`config.mk`:
```
export PLATFORM = asap7
export DESIGN_NAME = hex_keypad_scanner
export DESIGN_NICKNAME = d
export VERILOG_FILES = /design/src/rtl/hex_keypad_scanner_pkg.sv /design/src/rtl/hex_keypad_scanner_scan_tick_gen.sv /design/src/rtl/hex_keypad_scanner.sv
export SDC_FILE = /design/constraint.sdc
export NUM_CORES = 1
export LEC_CHECK = 0
export BUFFER_PORTS_ARGS = -buffer_cell BUFx2_ASAP7_75t_R
export CORE_MARGIN = 1
export CORE_UTILIZATION = 37
export CORNER = BC
export DETAILED_ROUTE_END_ITERATION = 12
export GPL_TIMING_DRIVEN = 1
export PLACE_DENSITY_LB_ADDON = 0.3
export SYNTH_ARGS = -nofsm -noshare
export SYNTH_HDL_FRONTEND = slang
export SYNTH_SLANG_ARGS = --single-unit
```
`constraint.sdc`:
```
# times in ps, capacitances in fF
create_clock -name clk -period 400 [get_ports clk]
set_clock_uncertainty 20 [all_clocks]
set_input_delay 20 -clock clk [delete_from_list [all_inputs] [get_ports clk]]
set_output_delay 20 -clock clk [all_outputs]
set_load 2 [all_outputs]
```
`src/rtl/hex_keypad_scanner_pkg.sv`:
```
// -----------------------------------------------------------------------------
// hex_keypad_scanner_pkg
// Shared definitions for the 4x4 hex keypad scanner:
//   - FSM state encoding (SCAN / DEBOUNCE / HELD)
//   - 16-entry key map indexed by {row, col}
//   - helper functions for key lookup and single-column detection
// -----------------------------------------------------------------------------
package hex_keypad_scanner_pkg;

  localparam logic [1:0] ST_SCAN     = 2'd0;
  localparam logic [1:0] ST_DEBOUNCE = 2'd1;
  localparam logic [1:0] ST_HELD     = 2'd2;

  // Entry {row, col}; element 0 is row 0 / column 0 (key '1').
  // Rows: r0 = 1 2 3 A, r1 = 4 5 6 B, r2 = 7 8 9 C, r3 = 0 F E D.
  localparam logic [15:0][3:0] KEY_MAP = {
    4'hD, 4'hE, 4'hF, 4'h0,
    4'hC, 4'h9, 4'h8, 4'h7,
    4'hB, 4'h6, 4'h5, 4'h4,
    4'hA, 4'h3, 4'h2, 4'h1
  };

  // Hex value of the key at (row, col).
  function automatic logic [3:0] key_lookup(input logic [1:0] row, input logic [1:0] col);
    return KEY_MAP[{row, col}];
  endfunction

  // Returns {valid, col_index}; valid only when exactly one column is low.
  function automatic logic [2:0] single_low_col(input logic [3:0] cols);
    logic [2:0] res;
    case (cols)
      4'b1110: res = 3'b1_00;
      4'b1101: res = 3'b1_01;
      4'b1011: res = 3'b1_10;
      4'b0111: res = 3'b1_11;
      default: res = 3'b0_00;
    endcase
    return res;
  endfunction

endpackage

```
`src/rtl/hex_keypad_scanner_scan_tick_gen.sv`:
```
// -----------------------------------------------------------------------------
// scan_tick_gen
// Free-running prescaler producing a one-cycle scan tick every SCAN_DIV clocks.
// Ports:
//   clk   - system clock
//   rst_n - asynchronous active-low reset
//   tick  - registered one-cycle strobe, high while the prescaler is at
//           SCAN_DIV-1
// -----------------------------------------------------------------------------
module scan_tick_gen #(
  parameter int SCAN_DIV = 100000
) (
  input  logic clk,
  input  logic rst_n,
  output logic tick
);

  localparam int CNT_W = $clog2(SCAN_DIV);
  localparam logic [CNT_W-1:0] CNT_LAST = CNT_W'(SCAN_DIV - 1);
  localparam logic [CNT_W-1:0] CNT_PRE  = CNT_W'(SCAN_DIV - 2);
  localparam logic [CNT_W-1:0] CNT_ONE  = CNT_W'(1);

  logic [CNT_W-1:0] count_r;
  logic             tick_r;

  // Prescaler wrap at SCAN_DIV-1; tick is registered one count early so it
  // is high exactly during the cycle the prescaler sits at SCAN_DIV-1.
  always_ff @(posedge clk or negedge rst_n) begin
    if (!rst_n) begin
      count_r <= '0;
      tick_r  <= 1'b0;
    end else begin
      if (count_r == CNT_LAST) begin
        count_r <= '0;
      end else begin
        count_r <= count_r + CNT_ONE;
      end
      tick_r <= (count_r == CNT_PRE);
    end
  end

  assign tick = tick_r;

endmodule

```
`src/rtl/hex_keypad_scanner.sv`:
```
// -----------------------------------------------------------------------------
// hex_keypad_scanner
// Scans a 4x4 matrix keypad one row at a time, debounces press and release,
// and shifts each accepted key into a 4-digit display register.
// Ports:
//   clk       - system clock
//   rst_n     - asynchronous active-low reset
//   col_n     - keypad columns, active-low, asynchronous to clk
//   clear     - synchronous request to zero the digits register
//   row_n     - active-low row drive, exactly one bit low
//   key_code  - hex value of the last accepted key
//   key_valid - one-cycle pulse on key acceptance
//   key_held  - high while the accepted key stays pressed
//   digits    - last four accepted keys, newest in [3:0]
// -----------------------------------------------------------------------------
module hex_keypad_scanner
  import hex_keypad_scanner_pkg::*;
#(
  parameter int SCAN_DIV       = 100000,
  parameter int DEBOUNCE_TICKS = 8
) (
  input  logic        clk,
  input  logic        rst_n,
  input  logic [3:0]  col_n,
  input  logic        clear,
  output logic [3:0]  row_n,
  output logic [3:0]  key_code,
  output logic        key_valid,
  output logic        key_held,
  output logic [15:0] digits
);

  // The counter only ever holds values below DEBOUNCE_TICKS; the terminal
  // value is detected on the incremented value.
  localparam int DB_W = (DEBOUNCE_TICKS > 1) ? $clog2(DEBOUNCE_TICKS) : 1;
  localparam logic [DB_W:0] DB_TERM = (DB_W + 1)'(DEBOUNCE_TICKS);
  localparam logic [DB_W:0] DB_ONE  = (DB_W + 1)'(1);

  logic [3:0]      col_meta_r;
  logic [3:0]      col_sync_r;
  logic            tick_s;

  logic [1:0]      state_r;
  logic [1:0]      state_nxt_s;
  logic [1:0]      row_r;
  logic [1:0]      row_nxt_s;
  logic [1:0]      col_lat_r;
  logic [1:0]      col_lat_nxt_s;
  logic [DB_W-1:0] db_cnt_r;
  logic [DB_W-1:0] db_cnt_nxt_s;
  logic [DB_W:0]   cnt_inc_s;
  logic            cnt_done_s;
  logic [2:0]      single_s;
  logic            accept_s;
  logic [3:0]      key_s;

  logic [3:0]      row_n_r;
  logic [3:0]      key_code_r;
  logic            key_valid_r;
  logic            key_held_r;
  logic [15:0]     digits_r;

  scan_tick_gen #(
    .SCAN_DIV (SCAN_DIV)
  ) u_scan_tick_gen (
    .clk   (clk),
    .rst_n (rst_n),
    .tick  (tick_s)
  );

  // Two-flop synchronizer for the asynchronous column inputs (idle = all high).
  always_ff @(posedge clk or negedge rst_n) begin
    if (!rst_n) begin
      col_meta_r <= 4'b1111;
      col_sync_r <= 4'b1111;
    end else begin
      col_meta_r <= col_n;
      col_sync_r <= col_meta_r;
    end
  end

  assign single_s   = single_low_col(col_sync_r);
  assign cnt_inc_s  = {1'b0, db_cnt_r} + DB_ONE;
  assign cnt_done_s = (cnt_inc_s == DB_TERM);
  assign key_s      = key_lookup(row_r, col_lat_r);

  // Next-state logic: all transitions happen only on scan ticks.
  always_comb begin
    state_nxt_s   = state_r;
    row_nxt_s     = row_r;
    col_lat_nxt_s = col_lat_r;
    db_cnt_nxt_s  = db_cnt_r;
    accept_s      = 1'b0;
    if (tick_s) begin
      case (state_r)
        ST_SCAN: begin
          if (single_s[2]) begin
            col_lat_nxt_s = single_s[1:0];
            db_cnt_nxt_s  = '0;
            state_nxt_s   = ST_DEBOUNCE;
          end else begin
            row_nxt_s = row_r + 2'd1;
          end
        end
        ST_DEBOUNCE: begin
          if (single_s[2] && (single_s[1:0] == col_lat_r)) begin
            if (cnt_done_s) begin
              accept_s     = 1'b1;
              db_cnt_nxt_s = '0;
              state_nxt_s  = ST_HELD;
            end else begin
              db_cnt_nxt_s = cnt_inc_s[DB_W-1:0];
            end
          end else begin
            db_cnt_nxt_s = '0;
            row_nxt_s    = row_r + 2'd1;
            state_nxt_s  = ST_SCAN;
          end
        end
        ST_HELD: begin
          // Any low column (the same key or another one) restarts release timing.
          if (col_sync_r == 4'b1111) begin
            if (cnt_done_s) begin
              db_cnt_nxt_s = '0;
              row_nxt_s    = row_r + 2'd1;
              state_nxt_s  = ST_SCAN;
            end else begin
              db_cnt_nxt_s = cnt_inc_s[DB_W-1:0];
            end
          end else begin
            db_cnt_nxt_s = '0;
          end
        end
        default: begin
          state_nxt_s  = ST_SCAN;
          row_nxt_s    = 2'd0;
          db_cnt_nxt_s = '0;
        end
      endcase
    end else begin
      state_nxt_s = state_r;
    end
  end

  // FSM registers plus row drive and held flag, kept in step with the state.
  always_ff @(posedge clk or negedge rst_n) begin
    if (!rst_n) begin
      state_r    <= ST_SCAN;
      row_r      <= 2'd0;
      col_lat_r  <= 2'd0;
      db_cnt_r   <= '0;
      row_n_r    <= 4'b1110;
      key_held_r <= 1'b0;
    end else begin
      state_r    <= state_nxt_s;
      row_r      <= row_nxt_s;
      col_lat_r  <= col_lat_nxt_s;
      db_cnt_r   <= db_cnt_nxt_s;
      row_n_r    <= ~(4'b0001 << row_nxt_s);
      key_held_r <= (state_nxt_s == ST_HELD);
    end
  end

  // Accepted-key outputs: pulse, code, and digit shift register with clear.
  always_ff @(posedge clk or negedge rst_n) begin
    if (!rst_n) begin
      key_valid_r <= 1'b0;
      key_code_r  <= 4'h0;
      digits_r    <= 16'h0000;
    end else begin
      key_valid_r <= accept_s;
      if (accept_s) begin
        key_code_r <= key_s;
      end else begin
        key_code_r <= key_code_r;
      end
      // A clear in the accept cycle keeps only the new key.
      if (accept_s && clear) begin
        digits_r <= {12'h000, key_s};
      end else if (accept_s) begin
        digits_r <= {digits_r[11:0], key_s};
      end else if (clear) begin
        digits_r <= 16'h0000;
      end else begin
        digits_r <= digits_r;
      end
    end
  end

  assign row_n     = row_n_r;
  assign key_code  = key_code_r;
  assign key_valid = key_valid_r;
  assign key_held  = key_held_r;
  assign digits    = digits_r;

endmodule
```
==> out/metrics.cfg, run 1 <==
[synthesis]
yosysUniqueCellTypes = 32
ys_ff_latch = 61
synth.avg_cell_area_um2 = 0.153
yosys_warnings = 1
synth_xor_area_share_pct = 4.75
synth_seq_area_share_pct = 52.7
synth_comb_area_leader = simple AND/OR/NAND/NOR gates
synth_area_leaders = DFFASRHQNx1, INVx1, OA211x2
synthAdderAreaFrac_pct = 0.299
synth_top_area_share_pct = 52.7
synth_cells = 287
async_flop_share_pct = 100
syn_area_um2 = 43.9
synth-compound-area-share_pct = 17.2
synth_top_area_cell = DFFASRHQNx1
yosys.area_share.simple_pct = 18.2
synth_flop_cell = DFFASRHQNx1

[grt]
track_usage_pct = 5.66
grt_pass1_vias = 2720
overflow = 0
grt_first_pass_wirelength_mm = 1.22
grt_max_degree = 62

[clock_tree]
cts_resized = 0
htree_levels = 3
cts_tree = built
cts_buffer_depth = 2
clock_latency_ps = 46
cts_buffers = 9
cts-root-buf = BUFx4
clkTransAtPathRegs_ps = 17
cts_sinks = 61

[critical_path]
end_kind = flip-flop
critPathSlowestCell = DFFASRHQNx1
cp_slowest_stage_delay_ps = 60
critPathMaxFanout = 25
crit_top_cell = OA211x2
crit_path_start_kind = flip-flop
crit_chain = INVx1 > AND3x1 > OA211x2 > OAI21x1 > INVx2 > OA211x2 > AOI21x1
worst_ep_arrival_time_ps = 333
cp.required_ps = 414
path_class = flip-flop to flip-flop

[placed_design]
place_congestion = 0.514
hpwl_um = 495
post-place-ws_ps = 79.4
port_buffers = 32
placed_cell_area_um2 = 50.4

[detailed_routing]
drt_first_pass_iters = 3
post-route-drc-count = 0
vias_per_cell = 5.92
routedWlPerCell_um = 1.46
antenna_left = 0
drt_wl_total_um = 715
drt_iter0_markers = 101
dr_total_vias = 2897

[power]
power_switching_uw = 114
peakVddDrop_uv = 2950
design_power_total_uw = 358
p_comb_share_pct = 6.4
p_per_area_nw_per_um2 = 6620
pwr-share-seq_pct = 39.6
internal-power_uw = 244
pwr-share-clk_pct = 53.9
p_leak_nw = 26.3
swShare_pct = 31.8

[status]
status = finished, final reports clean

[timing]
grt_setup_unrepaired = false
worst_pin_slew_ps = 216
fin_crit_sh_pct = 79.8
clock.fmax_mhz = 3130
maxSlewHeadroom_pct = 32.6
setup_slack_ps = 80.8
period_minus_slack_ps = 319
setup_viol = 0
fin_setup_tns_ps = 0
slew_viol_final = 0
hold_violations = 0

[floorplan]
ios = 33
die_h_um = 12.9
core-area_um2 = 117
die_area_um2 = 166
dieWidth_um = 12.9
initial_utilization_pct = 37.4
row_count = 40

[final_layout]
ff_latch_area_um2 = 23.1
layout.nets = 411
diodes = 0
fin_area_um2 = 54.0
multi_input_area_um2 = 17.7
area_growth_pct = 23.2
drive_above_1_share_pct = 32.5
n_fill_cell = 647

[hold_path]
hold_class = input pin to asynchronous set/reset pin

[job]
maxCapViolations = 0

[cell usage in the layout, fill, tap and decap left out, types with 2 or more instances in the layout]
cell type and count:
AOI21x1 2, BUFx2 56, OR5x1 6, AND3x1 6, AO21x1 11, INVx1 50
OA211x2 17, XNOR2x2 3, OAI21x1 17, TIEHIx1 61, NAND3x1 2, DFFASRHQNx1 61
BUFx4 9, OR4x1 4, AND4x1 3, NAND2x1 21, OA21x2 9, INVx5 3
AND2x2 10, XOR2x2 10, NOR2x1 8, OR3x1 17, BUFx12 2, INVx4 2
AO221x1 2, AOI211x1 3, OR2x2 5
[synth_stat cells (3+ instances only)]
cell / number
OAI21x1: 17
INVx1: 50
BUFx2: 10
OR5x1: 6
AOI211x1: 3
AND3x1: 6
OA21x2: 9
XNOR2x2: 3
NAND2x1: 21
AND2x2: 10
AND4x1: 3
XOR2x2: 10
OA211x2: 17
DFFASRHQNx1: 61
OR4x1: 4
AO21x1: 11
OR3x1: 17
NOR2x1: 8
OR2x2: 5
[cell families after synthesis]
group / after synthesis
DFF: 61
AOI/OAI and AO/OA: 65
other: 1
buffers and inverters: 61
and+or+nand+nor: 85
xor gates and xnor gates: 13
adders and majority gates: 1
[metal layers]
layer  wire length, um  track usage (%)  vias up
M3                 361             11.2      117
M1                   -                -     1129
M5                  20             2.35        0
M4                  50             1.91       25
M2                 283             12.4     1626
M6                   0                0        0
M7                   0                0        -
[registers in the layout, summed over array words and instances, names as in the netlist]
register,count
db_cnt_r,3
state_r,2
key_code,4
key_valid,1
u_scan_tick_gen.count_r,17
row_r,2
key_held,1
col_meta_r,4
col_sync_r,4
u_scan_tick_gen.tick,1
col_lat_r,2
digits,16
row_n,4
[what timing repair did]
item,4_1_cts,5_1_grt
endpoints found under the hold margin,5,4
setup buffers,0,0
hold buffers,23,1
[worst max-delay path, delay by kind of cell, from the launching register on]
kind	cells	cell delay, ps
flops	1	60
compound gates	4	126
simple gates	1	20
buf+inv	2	78
[cell type report]
cell class              instances  area share, %
clock buffers                  11           2.56
clock inverters                 5          0.890
inverters                      51           4.16
multi-input cells             164           32.8
flip-flops and latches         61           42.8
well taps                      80           4.32
tie cells                      61           4.94
repair buffers                 56           7.56
[final timing paths]
| check | from | slack [ps] | depth (start not counted) | endpoint |
|---|---|---|---|---|
| setup / recovery | col_lat_r[0] | 81 | 7 | key_code[1] |
| hold / removal | rst_n | 5 | 2 | u_scan_tick_gen.count_r[0] |
| setup reg to reg | col_lat_r[0] | 81 | 7 | key_code[1] |
| hold reg to reg | col_meta_r[0] | 11 | 1 | col_sync_r[0] |
| max in group asynchronous | rst_n | 277 | 2 | col_sync_r[1] |
| min in group clk | clear | 7 | 6 | digits[1] |
[through the flow]
step           util [%]  instances  hold WS [ps]
2_1_floorplan         -        347         -25.8
3_3_place_gp       43.0        449          1.15
3_5_place_dp       43.0        449          1.14
4_1_cts            46.0        488        0.0506
5_1_grt            46.1        489          5.73
6_report           46.1        489          5.11
[power groups by stage]
stage               registers [mW]  logic [mW]  clock network, mW
floorplan                    0.145      0.0129                  0
detailed placement           0.146      0.0181                  0
CTS                          0.142      0.0227              0.196
global placement             0.146      0.0179                  0
finish                       0.142      0.0230              0.193
global route                 0.142      0.0245              0.203
Note: power is estimated with default switching activity, not from simulation.
==> run 2: changes to the inputs <==
==> constraint.sdc (replaced) <==
# times in ps, capacitances in fF
create_clock -name clk -period 310 [get_ports clk]
set_clock_uncertainty 20 [all_clocks]
set_input_delay 15.5 -clock clk [delete_from_list [all_inputs] [get_ports clk]]
set_output_delay 15.5 -clock clk [all_outputs]
set_load 2 [all_outputs]
==> run 2 against run 1 <==
Register-to-register slack worse by 49 ps. Routed wire length grew 2.0%. Largest cell class unchanged. Largest power group unchanged. Critical endpoint is now u_scan_tick_gen.count_r[15]. Clock-buffer cell count increased by 1.
==> out/metrics.cfg, run 2 (synthesized netlist as in run 1, its figures left out) <==
[critical_path]
cp_slowest_stage_delay_ps = 58  ; about the same
path_class = flip-flop to flip-flop
crit_top_cell = OR3x1
critPathSlowestCell = DFFASRHQNx1
reg2regPathDepth = 6  ; -1
crit_chain = OR4x2 > OR4x1 > OR3x1 > OR3x1 > XOR2x2 > AND2x4
cp.required_ps = 323  ; -91 ps
critPathMaxFanout = 7  ; -72%
worst_ep_arrival_time_ps = 291  ; -42 ps
crit_start = u_scan_tick_gen.count_r[0]
end_kind = flip-flop
r2r_slack_ps = 32  ; -49 ps
crit-reg2reg-launch = u_scan_tick_gen.count_r[0]
crit_path_start_kind = flip-flop
cp_top_family = simple AND/OR/NAND/NOR gates
crit_path_end = u_scan_tick_gen.count_r[15]
r2r-end = u_scan_tick_gen.count_r[15]
crit_cells = 6  ; -1
critPathBufInv = 0  ; -2

[clock_tree]
clkTransAtPathRegs_ps = 16  ; about the same
cts_buffer_depth = 2  ; unchanged
cts_sinks = 61  ; unchanged
cts_buffers = 9  ; unchanged
clock_latency_ps = 46  ; about the same
htree_levels = 3  ; unchanged
cts_resized = 0  ; unchanged
cts-hold-fix-buffers = 28  ; +22%
cts_setup_buffers = 0  ; unchanged
cts_tree = built
cts-root-buf = BUFx4

[timing]
fin_crit_sh_pct = 89.7  ; +9.9 points
slew_viol_final = 0  ; unchanged
maxSlewHeadroom_pct = 72.5  ; +40 points
setup_viol = 0  ; unchanged
worst_pin_slew_ps = 88.1  ; -127 ps
grt_setup_unrepaired = false
hold_violations = 0  ; unchanged
fin_setup_tns_ps = 0  ; unchanged
period_minus_slack_ps = 278  ; -41.1 ps
clock.fmax_mhz = 3600  ; +15%
fin_hold_ws_ps = 2.80  ; -2.31 ps

[detailed_routing]
wl_m3_um = 360  ; -0.28%
vias_per_cell = 5.97  ; +0.73%
m4_length_um = 45  ; -10%
antenna_left = 0  ; unchanged
drt_first_pass_iters = 4  ; +1
post-route-drc-count = 0  ; unchanged
dr_total_vias = 2960  ; +2.2%
routedWlPerCell_um = 1.47  ; +0.52%
drt_wl_total_um = 729  ; +2.0%
drt_iter0_markers = 76  ; -25%
routedLengthm2_um = 300  ; +6.0%

[power]
p_leak_nw = 26.8  ; +2.0%
p_per_area_nw_per_um2 = 8520  ; +29%
peakVddDrop_uv = 4570  ; +55%

[final_layout]
layout.nets = 418  ; +1.7%
diodes = 0  ; unchanged
area_growth_pct = 24.5
largest-register = u_scan_tick_gen.count_r
final_cell_mix = DFFASRHQNx1, TIEHIx1, BUFx2
drive_above_1_share_pct = 33.7  ; +1.1 points
largest_reg_flops = 17  ; unchanged
n_fill_cell = 590  ; -8.8%

[grt]
grt_max_degree = 27  ; -56%
track_usage_pct = 5.81  ; +0.15 points
overflow = 0  ; unchanged
grt_first_pass_wirelength_mm = 1.25  ; +2.2%
grt_pass1_vias = 2834  ; +4.2%

[floorplan]
ios = 33  ; unchanged
initial_utilization_pct = 37.4  ; unchanged
die_h_um = 12.9  ; unchanged
core-area_um2 = 117  ; unchanged
die_area_um2 = 166  ; unchanged
dieWidth_um = 12.9  ; unchanged
row_count = 40  ; unchanged

[placed_design]
place_congestion = 0.561  ; +9.1%
port_buffers = 32  ; unchanged
hpwl_um = 508  ; +2.7%

[job]
maxCapViolations = 0  ; unchanged

[hold_path]
min_path_cells = 6
hold_class = input pin to flip-flop

[status]
status = finished, final reports clean

==> run 2: cell count changes in the layout (fill, tap and decap cells not counted), sizes merged <==
cell  change
BUF       +8
INV       -1
==> run 2: worst min-delay path, stage by stage <==
cell	delay (ps)
BUFx2	10
BUFx2	12
BUFx2	12
OA21x2	14
BUFx2	12
NOR2x1	6
==> run 2: cell type report <==
cell class,count,area [um^2],area share (%)
tie cells,61,2.67,4.89
well taps,80,2.33,4.27
flip-flops and latches,61,23.1,42.3
inverters,51,2.25,4.11
clock buffers,12,1.56,2.86
clock inverters,4,0.335,0.614
repair buffers,63,4.64,8.49
multi-input cells,164,17.7,32.4
==> run 2: through the flow <==
stage | worst slack [ps] | cells | util [%] | cell area (um^2) | power, mW
floorplan | 45.4 | 347 | - | 46.5 | 0.203
global placement | 39.6 | 452 | 43.2 | 50.7 | 0.212
detailed placement | 36.5 | 452 | 43.2 | 50.7 | 0.212
CTS | 34.1 | 496 | 46.6 | 54.6 | 0.469
global route | 26.9 | 496 | 46.6 | 54.6 | 0.481
finish | 31.9 | 496 | 46.6 | 54.6 | 0.465
==> run 2: report_power, final <==
group	switching, mW	leakage, nW	internal, mW
clock	0.116	1.54	0.134
sequential	0.00271	6.41	0.180
combinational	0.0198	18.9	0.0116
==> run 2: worst min-delay path by stage <==
stage / startpoint / to / slack [ps]
detailed placement: col_n[1] / col_meta_r[1] / -3
CTS: clear / digits[1] / 1
finish: clear / digits[1] / 3
floorplan: rst_n / col_meta_r[0] / -30
global route: clear / digits[1] / 2
global placement: col_n[2] / col_meta_r[2] / -3
==> run 2: layer usage <==
layer / vias to the layer above / GRT usage [%] / share of wire (%)
M1: 1143 / - / -
M2: 1674 / 12.7 / 41
M3: 121 / 11.8 / 49
M4: 22 / 1.40 / 6.2
M5: 0 / 2.55 / 3.0
M6: 0 / 0 / 0
M7: - / 0 / 0
==> run 3: changes to the inputs <==
--- a/config.mk
+++ b/config.mk
@@ -7,11 +7,12 @@
 export LEC_CHECK = 0
 export BUFFER_PORTS_ARGS = -buffer_cell BUFx2_ASAP7_75t_R
 export CORE_MARGIN = 1
-export CORE_UTILIZATION = 37
+export CORE_UTILIZATION = 30
 export CORNER = BC
 export DETAILED_ROUTE_END_ITERATION = 12
 export GPL_TIMING_DRIVEN = 1
-export PLACE_DENSITY_LB_ADDON = 0.3
+export PLACE_DENSITY = 0.53
+export SETUP_SLACK_MARGIN = 50.0
 export SYNTH_ARGS = -nofsm -noshare
 export SYNTH_HDL_FRONTEND = slang
 export SYNTH_SLANG_ARGS = --single-unit
==> run 3 against run 2 <==
Clock-buffer cell count is 1 lower. Routed wire length is 3.3% higher. Setup slack better by 24 ps. Critical path type unchanged. Critical endpoint unchanged. Highest routed layer unchanged.
==> out/metrics.cfg, run 3 (synthesized netlist as in run 1, its figures left out) <==
[critical_path]
path_class = flip-flop to flip-flop
cp.required_ps = 324  ; about the same
reg2regPathDepth = 6  ; unchanged
end_kind = flip-flop
crit_top_cell = OR3x1
critPathSlowestCell = DFFASRHQNx1
r2r_slack_ps = 56  ; +24 ps
crit_path_start_kind = flip-flop
cp_top_family = simple AND/OR/NAND/NOR gates
crit-reg2reg-launch = u_scan_tick_gen.count_r[3]
crit_start = u_scan_tick_gen.count_r[3]
critPathBufInv = 0  ; unchanged
r2r-end = u_scan_tick_gen.count_r[15]
worst_ep_arrival_time_ps = 268  ; -23 ps
critPathMaxFanout = 7  ; unchanged
cp_slowest_stage_delay_ps = 48  ; -11 ps
crit_chain = OR4x2 > OR4x1 > OR3x1 > OR3x1 > XOR2x2 > AND2x4

[grt]
grt_pass1_vias = 2824  ; -0.35%
track_usage_pct = 5.09  ; -0.72 points
grt_first_pass_wirelength_mm = 1.30  ; +3.9%
grt_max_degree = 45  ; +67%
overflow = 0  ; unchanged

[detailed_routing]
drt_iter0_markers = 63  ; -17%
drt_first_pass_iters = 4  ; unchanged
drt_wl_total_um = 753  ; +3.3%
antenna_left = 0  ; unchanged
m4_length_um = 60  ; +33%
vias_per_cell = 5.67  ; -5.0%
routedWlPerCell_um = 1.47  ; -0.13%
wl_m3_um = 353  ; -1.9%
dr_total_vias = 2907  ; -1.8%
routedLengthm2_um = 320  ; +6.7%
post-route-drc-count = 0  ; unchanged

[final_layout]
fin_cells = 513  ; +3.4%
layout.nets = 427  ; +2.2%
ff_latch_area_um2 = 23.1  ; unchanged
fin_util_pct = 38.7  ; -7.8 points
n_fill_cell = 766  ; +30%
diodes = 0  ; unchanged
final_cell_mix = BUFx2, DFFASRHQNx1, TIEHIx1
multi_input_area_um2 = 17.7  ; unchanged
largest_reg_flops = 17  ; unchanged
area_growth_pct = 26.4
largest-register = u_scan_tick_gen.count_r
drive_above_1_share_pct = 35.1  ; +1.4 points

[clock_tree]
cts_resized = 0  ; unchanged
cts-root-buf = BUFx4
clkTransAtPathRegs_ps = 16  ; about the same
cts_buffers = 9  ; unchanged
cts_sinks = 61  ; unchanged
clock_latency_ps = 46  ; about the same
htree_levels = 3  ; unchanged
cts_buffer_depth = 2  ; unchanged
cts_tree = built

[power]
peakVddDrop_uv = 1880  ; -59%
p_per_area_nw_per_um2 = 7860  ; -7.8%
p_leak_nw = 27.7  ; +3.3%

[placed_design]
post-place-ws_ps = 36.0  ; -0.493 ps
port_buffers = 32  ; unchanged
placed_cells = 461  ; +2.0%
hpwl_um = 520  ; +2.3%
place_congestion = 0.524  ; -6.6%

[timing]
grt_setup_unrepaired = false
fin_hold_ws_ps = 2.68  ; -0.119 ps
worst_pin_slew_ps = 120  ; +31.8 ps
fin_setup_tns_ps = 0  ; unchanged
fin_crit_sh_pct = 82.0  ; -7.7 points
maxSlewHeadroom_pct = 62.5  ; -9.9 points
setup_slack_ps = 55.7  ; +23.8 ps
hold_violations = 0  ; unchanged
period_minus_slack_ps = 254  ; -23.8 ps
setup_viol = 0  ; unchanged
slew_viol_final = 0  ; unchanged
clock.fmax_mhz = 3930  ; +9.4%

[floorplan]
die_h_um = 14.1  ; +9.3%
dieWidth_um = 14.1  ; +9.3%
core-area_um2 = 143  ; +22%
ios = 33  ; unchanged
row_count = 44  ; +10%
die_area_um2 = 199  ; +20%
initial_utilization_pct = 30.7  ; -6.8 points

[hold_path]
hold_class = input pin to asynchronous set/reset pin

[status]
status = finished, final reports clean

[job]
maxCapViolations = 0  ; unchanged

run 3: timing repair:
| action | in CTS | in global routing |
|---|---|---|
| setup buffers | 5 | 3 |
| cloned | 0 | 0 |
| pin swaps | 2 | 0 |
| hold buffers | 28 | 0 |
| setup endpoints to repair | 2 | 1 |
| hold endpoints to repair | 22 | 0 |
run 3: through the flow:
step | total power, mW | instance area, um^2
after floorplan | 0.203 | 46.5
after global placement | 0.212 | 51.1
after detailed placement | 0.212 | 51.1
after CTS | 0.441 | 55.2
after global routing | 0.456 | 55.4
final | 0.436 | 55.4
run 3: area by class of cell:
cell class / instances / share of cell area, %
inverters: 51 / 4.05
well taps: 88 / 4.63
repair buffers: 72 / 9.89
clock inverters: 5 / 0.736
clock buffers: 11 / 2.21
flip-flops and latches: 61 / 41.7
multi-input cells: 164 / 32.0
tie cells: 61 / 4.81
run 3: tightest hold or removal path: cells and delay by family:
family	cells	cell delay (ps)
buffers and inverters	5	77
run 3: where the power goes:
| part | internal [mW] | leakage, nW | switching [mW] |
|---|---|---|---|
| Sequential | 0.180 | 6.41 | 0.00248 |
| Clock | 0.104 | 1.25 | 0.117 |
| Combinational | 0.0122 | 20.1 | 0.0199 |
| Total | 0.296 | 27.7 | 0.139 |
run 3: worst max path at each step:
stage                                             end  slack, ps  depth (start not counted)
after floorplan           u_scan_tick_gen.count_r[15]         46                          6
after detailed placement  u_scan_tick_gen.count_r[15]         36                          6
after global placement    u_scan_tick_gen.count_r[15]         39                          6
after global routing      u_scan_tick_gen.count_r[15]         51                          6
final                     u_scan_tick_gen.count_r[15]         56                          6
after CTS                 u_scan_tick_gen.count_r[15]         57                          6
run 3: routing by layer:
metal	part of all wire, %	vias to the layer above	GRT usage (%)
M1	-	1161	-
M2	42	1627	11.4
M3	47	99	9.64
M4	8.0	20	1.94
M5	2.5	0	2.03
M6	0	0	0
M7	0	-	0
